===== config.mk =====
export PLATFORM = asap7
export DESIGN_NAME = alu_writeback_stage
export DESIGN_NICKNAME = d
export VERILOG_FILES = /design/src/rtl/alu_pkg.sv /design/src/rtl/wb_fifo.sv /design/src/rtl/alu_writeback_stage.sv
export SDC_FILE = /design/constraint.sdc
export NUM_CORES = 1
export LEC_CHECK = 0
export BUFFER_PORTS_ARGS = -buffer_cell BUFx2_ASAP7_75t_R
export CAP_MARGIN = 20
export CORE_MARGIN = 2
export CORE_UTILIZATION = 40
export CORNER = BC
export DETAILED_ROUTE_END_ITERATION = 10
export GPL_TIMING_DRIVEN = 0
export PLACE_DENSITY = 0.62
export SYNTH_ARGS = -nofsm -noshare
export SYNTH_HDL_FRONTEND = slang
export SYNTH_HIERARCHICAL = 1
export SYNTH_MINIMUM_KEEP_SIZE = 0
export SYNTH_SLANG_ARGS = --single-unit
export TNS_END_PERCENT = 100

===== constraint.sdc =====
# times in ps, capacitances in fF
create_clock -name clk -period 690 [get_ports clk]
set_input_delay 138 -clock clk [delete_from_list [all_inputs] [get_ports clk]]
set_output_delay 138 -clock clk [all_outputs]
set_load 10 [all_outputs]

===== src/rtl/alu_pkg.sv =====
// Shared definitions for the ALU back end: opcode encodings, the legality test,
// and the write-back entry carried from execute to the register file.
package alu_pkg;

  localparam int DATA_W = 32;
  localparam int RA_W   = 4;

  localparam logic [3:0] OP_ADD = 4'b0000;
  localparam logic [3:0] OP_SUB = 4'b0001;
  localparam logic [3:0] OP_MUL = 4'b0010;
  localparam logic [3:0] OP_MOD = 4'b0011;
  localparam logic [3:0] OP_AND = 4'b0100;
  localparam logic [3:0] OP_CAT = 4'b0101;
  localparam logic [3:0] OP_EQ  = 4'b0110;
  localparam logic [3:0] OP_GT  = 4'b0111;
  localparam logic [3:0] OP_SRL = 4'b1000;
  localparam logic [3:0] OP_SLL = 4'b1001;

  typedef struct packed {
    logic [3:0]        opcode;
    logic [DATA_W-1:0] result;
    logic              carry;
    logic [RA_W-1:0]   rd;
  } wb_entry_t;

  function automatic logic is_legal_op(input logic [3:0] op);
    return op <= OP_SLL;
  endfunction

endpackage


===== src/rtl/wb_fifo.sv =====
// Circular buffer of pending write-back entries. The whole array and an
// occupancy mask are exposed so the parent can search it for forwarding.
module wb_fifo
  import alu_pkg::*;
#(
  parameter  int DEPTH = 4,
  localparam int PW    = $clog2(DEPTH)
) (
  input  logic            clk,
  input  logic            rst_n,
  input  logic            push,
  input  wb_entry_t       push_entry,
  input  logic            pop,
  output wb_entry_t       head,
  output wb_entry_t       entries [DEPTH],
  output logic [DEPTH-1:0] valid_mask,
  output logic [PW-1:0]   rd_ptr,
  output logic [PW:0]     count
);

  wb_entry_t     mem [DEPTH];
  logic [PW-1:0] wr_ptr;

  // Storage carries no reset; occupancy is defined solely by the pointers and count.
  always_ff @(posedge clk) begin
    if (push) mem[wr_ptr] <= push_entry;
  end

  always_ff @(posedge clk or negedge rst_n) begin
    if (!rst_n) begin
      wr_ptr <= '0;
      rd_ptr <= '0;
      count  <= '0;
    end else begin
      if (push) wr_ptr <= wr_ptr + 1'b1;
      if (pop)  rd_ptr <= rd_ptr + 1'b1;
      case ({push, pop})
        2'b10:   count <= count + 1'b1;
        2'b01:   count <= count - 1'b1;
        default: count <= count;
      endcase
    end
  end

  always_comb begin
    for (int i = 0; i < DEPTH; i++) begin
      entries[i]    = mem[i];
      valid_mask[i] = {1'b0, PW'(i) - rd_ptr} < count;
    end
  end

  assign head = mem[rd_ptr];

endmodule


===== src/rtl/alu_writeback_stage.sv =====
// Write-back stage behind the execute ALU: buffers results, commits them to the
// register file, maintains architectural flags and serves forwarding lookups.
module alu_writeback_stage
  import alu_pkg::*;
#(
  parameter  int N     = 32,
  parameter  int DEPTH = 4,
  parameter  int RA    = 4,
  localparam int PW    = $clog2(DEPTH)
) (
  input  logic          clk,
  input  logic          rst_n,
  input  logic          in_valid,
  output logic          in_ready,
  input  logic [3:0]    in_opcode,
  input  logic [N-1:0]  in_result,
  input  logic          in_carry,
  input  logic [RA-1:0] in_rd,
  output logic          wb_valid,
  input  logic          wb_ready,
  output logic [RA-1:0] wb_addr,
  output logic [N-1:0]  wb_data,
  input  logic [RA-1:0] fwd_addr,
  output logic          fwd_hit,
  output logic [N-1:0]  fwd_data,
  output logic          flag_z,
  output logic          flag_c,
  output logic          flag_cmp,
  output logic [PW:0]   count,
  output logic [7:0]    illegal_cnt
);

  wb_entry_t        push_entry;
  wb_entry_t        head;
  wb_entry_t        entries [DEPTH];
  logic [DEPTH-1:0] valid_mask;
  logic [PW-1:0]    rd_ptr;
  logic             accept, push, pop;
  logic [RA-1:0]    last_addr_p1;
  logic [N-1:0]     last_data_p1;

  assign in_ready = count < (PW+1)'(DEPTH);
  assign wb_valid = count != '0;
  assign accept   = in_valid && in_ready;
  assign push     = accept && is_legal_op(in_opcode);
  assign pop      = wb_valid && wb_ready;

  assign push_entry = '{opcode: in_opcode, result: in_result, carry: in_carry, rd: in_rd};

  wb_fifo #(.DEPTH(DEPTH)) u_fifo (
    .clk        (clk),
    .rst_n      (rst_n),
    .push       (push),
    .push_entry (push_entry),
    .pop        (pop),
    .head       (head),
    .entries    (entries),
    .valid_mask (valid_mask),
    .rd_ptr     (rd_ptr),
    .count      (count)
  );

  // While empty the port repeats the last committed write (zero after reset).
  assign wb_addr = wb_valid ? head.rd     : last_addr_p1;
  assign wb_data = wb_valid ? head.result : last_data_p1;

  // Commit stage: flags and held write-port values update on the popping edge.
  always_ff @(posedge clk or negedge rst_n) begin
    if (!rst_n) begin
      flag_z       <= 1'b0;
      flag_c       <= 1'b0;
      flag_cmp     <= 1'b0;
      last_addr_p1 <= '0;
      last_data_p1 <= '0;
    end else if (pop) begin
      flag_z       <= head.result == '0;
      last_addr_p1 <= head.rd;
      last_data_p1 <= head.result;
      if (head.opcode == OP_ADD) flag_c <= head.carry;
      if (head.opcode == OP_EQ || head.opcode == OP_GT) flag_cmp <= head.result[0];
    end
  end

  always_ff @(posedge clk or negedge rst_n) begin
    if (!rst_n) begin
      illegal_cnt <= '0;
    end else if (accept && !is_legal_op(in_opcode) && illegal_cnt != 8'hFF) begin
      illegal_cnt <= illegal_cnt + 8'd1;
    end
  end

  // Walk from oldest to youngest so the youngest match overrides earlier ones.
  always_comb begin
    logic [PW-1:0] idx;
    idx      = '0;
    fwd_hit  = 1'b0;
    fwd_data = '0;
    for (int a = 0; a < DEPTH; a++) begin
      idx = rd_ptr + PW'(a);
      if (valid_mask[idx] && entries[idx].rd == fwd_addr) begin
        fwd_hit  = 1'b1;
        fwd_data = entries[idx].result;
      end
    end
  end

endmodule


==> impl_metrics.json, run 1 <==
{
  "status": "completed",
  "fmax_ghz": 1.721,
  "drc": 0,
  "worstSetupPathType": "register to output pin",
  "drv_slew": 0,
  "tns_ps": 0,
  "num_vias": 19870,
  "dpl.hpwl_mm": 5.662,
  "holdCritStartpoint": "flag_z$_DFFE_PN0P_",
  "clk_pin_slew_worst_paths_ps": 16,
  "synth_area_per_cell_um2": 0.1161,
  "cts_hold_buf": 0,
  "rsz0062_at_grt": "no",
  "r2r_slack_ps": 394,
  "via_per_inst": 8.022,
  "first_pass_iters": 4,
  "grt_max_degree": 55,
  "min_path_cells": 1,
  "period_minus_slack_ps": 581.0,
  "crit_fanout": 10,
  "grt_pass1_wl_mm": 10.95,
  "slew-limit-headroom_pct": 41.74,
  "clockRootBuffer": "BUFx8",
  "grt_overflow": 0,
  "critPathLaunchType": "register",
  "ys_warn_count": 33,
  "netlist_area_um2": 243.0,
  "synth_cells": 2092,
  "cp-end-kind": "output pin",
  "drive_gt1_share_pct": 37.18,
  "numCtsBuffers": 14,
  "rr_endpoint": "flag_z$_DFFE_PN0P_",
  "grt_pass1_vias": 17890,
  "h-tree-depth": 1,
  "fin_crit_sh_pct": 84.20,
  "core-area_um2": 597.1,
  "die_w_um": 28.65,
  "holdPathEnd": "flag_z$_DFFE_PN0P_",
  "ios": 134,
  "routed-wl-m3_mm": 3.566,
  "die_h_um": 28.65,
  "drv_cap": 0,
  "grt_util_all_layers_pct": 10.66,
  "tightest_slew_ps": 186.4,
  "required_ps": 552,
  "hold_path.class": "register to register",
  "num_antenna_cells": 0,
  "final_nets": 2338,
  "wl_m4_mm": 1.059,
  "finalHoldViolations": 0,
  "routed_wl_mm": 7.610,
  "cts_buffer_depth": 3,
  "die-area_um2": 820.6,
  "skew_ps": 7.717,
  "post-cts-setup-buffers": 0,
  "routedWlPerCell_um": 3.072,
  "gp_congestion": 0.6066,
  "m2_length_mm": 2.766,
  "clk_latency_ps": 68,
  "cts_tree": "done",
  "io_buffers": 129,
  "ant_nets": 0,
  "row_count": 90,
  "finalSetupViolations": 0,
  "cts-resized-gates": 0,
  "rr_worst_depth": 8,
  "critPathArrivalTime_ps": 443,
  "start_util_pct": 40.70,
  "filler_cell_count": 3096,
  "area_growth_pct": 9.367,
  "drtIter0Drc": 417,
  "cts.sinks": 218,
  "worstReg2RegStart": "u_fifo/rd_ptr[1]$_DFFE_PN0P_"
}
## worst max-delay path by stage
stage	start	endpoint	slack [ps]	cells after the start
final	u_fifo/rd_ptr[1]$_DFFE_PN0P_	fwd_data[28]	109	13
after global routing	u_fifo/rd_ptr[1]$_DFFE_PN0P_	fwd_data[16]	92	14
after CTS	u_fifo/rd_ptr[1]$_DFFE_PN0P_	fwd_data[2]	104	14
after detailed placement	u_fifo/rd_ptr[1]$_DFFE_PN0P_	fwd_data[2]	181	14
after global placement	u_fifo/rd_ptr[1]$_DFFE_PN0P_	fwd_data[2]	184	14
after floorplan	fwd_addr[0]	fwd_data[10]	233	7
## routing by layer
metal	track usage (%)	vias up	part of all wire, %
M5	1.866	2	2.9
M3	21.39	1422	47
M7	0	-	0
M6	0	0	0
M1	-	7337	-
M2	23.61	10970	36
M4	4.981	141	14
## placed cells by master, fill, tap and decap left out, types with 4 or more instances in the layout
cell and instances:
AO221x1 33, AO21x1 341, AND3x2 5, OR5x1 6, OR2x2 33, AO31x2 32
OA211x2 129, AND2x2 172, OR4x1 9, AND4x1 38, BUFx2 231, NAND2x1 94
BUFx12f 20, OR3x1 17, DFFHQNx1 164, BUFx6f 13, NOR2x1 314, OA21x2 7
TIEHIx1 54, OAI21x1 15, BUFx4f 7, BUFx16f 11, BUFx3 38, XNOR2x2 10
AO21x2 117, XOR2x2 5, DFFASRHQNx1 54, AOI21x1 71, BUFx8 4, INVx1 224
## metrics by stage
step	cell area [um^2]	hold slack (ps)	utilization [%]	instances	setup WS [ps]
6_report	265.7	38.60	44.51	2477	109.0
5_1_grt	265.7	40.55	44.51	2477	92.36
4_1_cts	265.7	38.97	44.51	2477	104.1
3_5_place_dp	259.9	38.44	43.53	2453	181.3
3_3_place_gp	259.9	38.02	43.53	2453	184.1
2_1_floorplan	245.3	36.89	-	2144	233.3
## sequential cells by signal, indices dropped and copies added (netlist names)
| signal | cells |
|---|---|
| u_fifo/rd_ptr | 2 |
| last_addr_p1 | 4 |
| u_fifo/count | 3 |
| flag_z | 1 |
| u_fifo/mem | 164 |
| u_fifo/wr_ptr | 2 |
| flag_cmp | 1 |
| flag_c | 1 |
| illegal_cnt | 8 |
| last_data_p1 | 32 |
## layout make-up
cell class / instances / area, um^2 / area share, %
clock buffer: 18 / 4.972 / 1.871
tap: 180 / 5.249 / 1.975
clock inverter: 6 / 0.8602 / 0.3237
timing repair buffer: 129 / 9.404 / 3.539
buffer: 179 / 18.65 / 7.017
multi-input combinational: 1465 / 145.9 / 54.91
inverter: 228 / 10.05 / 3.780
sequential: 218 / 68.29 / 25.70
tie: 54 / 2.362 / 0.8888
## worst max-delay path, cell delays in order (launching register included)
cell	delay (ps)
DFFASRHQNx1	43
INVx1	33
BUFx2	35
BUFx6f	21
BUFx2	24
NOR2x1	12
AO21x1	19
AO21x1	16
XOR2x2	35
BUFx2	29
AND4x1	27
AO31x2	18
AO221x1	25
BUFx2	29
Power of run 1 is left out: the tool's default activity adds up to more than one toggle a clock period on the data nets, which glitch-free logic cannot reach.
==> inputs of run 2 (changes only) <==
Settings changed: ABC_AREA set to 1, PLACE_DENSITY 0.62 to 0.64.
Clock period 690 ps to 520 ps, I/O delays scaled along.
==> run 2 against run 1 <==
  * Sequential cell count stayed put
  * Critical path depth rose by 4
  * Register-to-register slack got worse by 180 ps
  * Wire length increased by 2.7%
  * Synthesized cell count increased by 12%
  * Global-route usage decreased by 0.46 points
==> impl_metrics.json, run 2 <==
{
  "rr_endpoint": "u_fifo/count[0]$_DFFE_PN0P_",
  "pwr-share-comb_pct": 76.4,
  "fmax_ghz": 1.968,
  "filler_cell_count": 3415,
  "ios": 134,
  "tns_ps": 0,
  "cp-end-kind": "output pin",
  "wl_m4_mm": 1.014,
  "via_per_inst": 7.474,
  "grt_max_degree": 55,
  "r2r_slack_ps": 213,
  "slew-limit-headroom_pct": 31.81,
  "min_path_cells": 1,
  "io_buffers": 131,
  "area_growth_pct": 10.46,
  "power.density_nw_per_um2": 25930,
  "netlist_area_um2": 263.7,
  "synth_top_area_cell": "DFFHQNx1",
  "die_w_um": 29.67,
  "clk_pin_slew_worst_paths_ps": 14,
  "holdCritStartpoint": "illegal_cnt[7]$_DFFE_PN0P_",
  "clockRootBuffer": "BUFx8",
  "status": "completed",
  "start_util_pct": 40.59,
  "cts.sinks": 218,
  "routedWlPerCell_um": 2.794,
  "reg.largest.list": "u_fifo/mem: 164 flops, last_data_p1: 32 flops, illegal_cnt: 8 flops",
  "ys_warn_count": 33,
  "p_int_uw": 3532,
  "h-tree-depth": 1,
  "switching_share_pct": 53.22,
  "power_frac_seq_pct": 16.6,
  "worstSetupPathType": "register to output pin",
  "final_common_cell": "NAND2x1",
  "layout_common_cells": "430 x NAND2x1, 313 x AO21x1, 264 x AND2x2",
  "grt_pass1_wl_mm": 11.28,
  "critPathArrivalTime_ps": 404,
  "num_antenna_cells": 0,
  "ant_nets": 0,
  "period_minus_slack_ps": 508.2,
  "multi_input_comb_area_um2": 168.3,
  "core-area_um2": 649.6,
  "tightest_slew_ps": 218.2,
  "worstReg2RegStart": "u_fifo/count[2]$_DFFE_PN0P_",
  "grt_util_all_layers_pct": 10.20,
  "holdPathEnd": "illegal_cnt[7]$_DFFE_PN0P_",
  "largest_reg_flops": 164,
  "critPathLaunchType": "register",
  "hold_path.class": "register to register",
  "drive_gt1_share_pct": 28.43,
  "skew_ps": 7.006,
  "cts_buffer_depth": 3,
  "final_nets": 2602,
  "num_vias": 20910,
  "gp_congestion": 0.5854,
  "drtIter0Drc": 295,
  "synth_area_per_cell_um2": 0.1126,
  "drv_cap": 0,
  "clkPwrFrac_pct": 7.0,
  "crit_fanout": 12,
  "required_ps": 416,
  "clk_latency_ps": 66,
  "dpl.hpwl_mm": 5.816,
  "numCtsBuffers": 15,
  "layout.cells.non_filler": 2797,
  "yosysMostFrequentCell": "NAND2x1",
  "synth_top_cell_area_share_pct": 18.14,
  "die-area_um2": 880.5,
  "synthArstFlopShare_pct": 24.77,
  "routed-wl-m3_mm": 3.725,
  "die_h_um": 29.67,
  "top_register": "u_fifo/mem",
  "m2_length_mm": 2.906,
  "finalSetupViolations": 0,
  "drv_slew": 0,
  "row_count": 94,
  "cts_tree": "done",
  "first_pass_iters": 4,
  "yosys-top-cells-area": "DFFHQNx1 18%, NAND2x1 14%, AO21x1 10%",
  "yosysSeqAreaShare_pct": 25.90,
  "dp.cells": 2761,
  "finalHoldViolations": 0,
  "seqCellArea_um2": 68.29,
  "switchingPower_uw": 4019,
  "grt_overflow": 0,
  "routed_wl_mm": 7.814,
  "synthDistinctLibCells": 31,
  "grt_pass1_vias": 18790,
  "rsz0062_at_grt": "no",
  "synth_common_cells": "432 x NAND2x1, 313 x AO21x1, 264 x AND2x2",
  "drc": 0,
  "synth_cells": 2342,
  "whs_ps": 38.88,
  "leakage_uw": 0.1894,
  "peakVddDrop_v": 0.006644,
  "ys_ff_latch": 218,
  "rr_worst_depth": 10,
  "fin_crit_sh_pct": 97.74,
  "synth_flop_cell": "DFFHQNx1"
}
-- run 2: repair_timing --
item                       CTS  global route
cloned                       0             3
pin swaps                    1             2
hold buffers                 0             0
setup endpoints to repair   33            31
gates resized for setup     18            67
setup buffers                3             5
-- run 2: metrics by stage --
stage / instance area (um^2) / util [%] / total power (uW) / setup WS (ps)
6_report: 291.3 / 44.83 / 7551 / 11.76
5_1_grt: 291.3 / 44.83 / 7783 / 0.3326
4_1_cts: 289.0 / 44.48 / 7466 / 0.5362
3_5_place_dp: 282.4 / 43.47 / 6913 / 42.55
3_3_place_gp: 282.4 / 43.47 / 6864 / 44.09
2_1_floorplan: 265.9 / - / 6034 / 99.68
-- run 2: critical path, cell delays in order (launching register included) --
cell	delay [ps]
DFFASRHQNx1	53
INVx2	13
BUFx6f	18
BUFx12f	21
XOR2x2	37
BUFx6f	17
NOR2x1	9
NOR2x1	8
XOR2x2	27
NAND2x2	10
INVx2	8
NAND2x2	8
BUFx6f	17
BUFx3	15
NAND2x1	10
NAND2x1	8
AOI21x1	14
BUFx2	29
-- run 2: cell families (layout without fill, tap and decap cells) --
logic type / Yosys count / count (layout) / share of synthesized area, %
xor gates and xnor gates: 22 / 22 / 1.338
AOI/OAI and AO/OA: 715 / 715 / 28.44
other: 2 / 54 / 0.03318
DFF: 218 / 218 / 25.90
and+or+nand+nor: 968 / 968 / 33.99
buffers and inverters: 417 / 584 / 10.30
-- run 2: area by class of cell --
class                      count  area share (%)
multi-input combinational   1705           57.78
sequential                   218           23.45
buffer                       166           5.692
inverter                     251           3.975
timing repair buffer         142           3.875
tap                          236           2.363
clock buffer                  21           1.772
tie                           54          0.8110
clock inverter                 4          0.2803
-- run 2: how the worst max path moves through the flow --
stage	from	endpoint	slack [ps]	depth (start not counted)
after global routing	u_fifo/rd_ptr[0]$_DFFE_PN0P_	fwd_data[21]	0.3	16
after CTS	u_fifo/rd_ptr[0]$_DFFE_PN0P_	fwd_data[17]	0.5	16
after global placement	u_fifo/rd_ptr[0]$_DFFE_PN0P_	fwd_data[23]	44	16
final	u_fifo/rd_ptr[0]$_DFFE_PN0P_	fwd_data[31]	12	17
after floorplan	u_fifo/rd_ptr[0]$_DFFE_PN0P_	fwd_hit	100	14
after detailed placement	u_fifo/rd_ptr[0]$_DFFE_PN0P_	fwd_data[23]	43	16
-- run 2: layer usage --
metal  part of all wire (%)  global-route usage, %
M2                       37                  23.24
M3                       48                  20.88
M4                       13                  3.855
M5                      2.1                  1.480
M6                        0                      0
M7                        0                      0
-- run 2: power groups by stage --
stage	registers (uW)	logic, uW	clock network [uW]
floorplan	1270	4770	0
global placement	1270	5590	0
detailed placement	1280	5640	0
CTS	1260	5680	531
global route	1270	5970	549
finish	1260	5770	526
(Power assumes the default switching activity.)
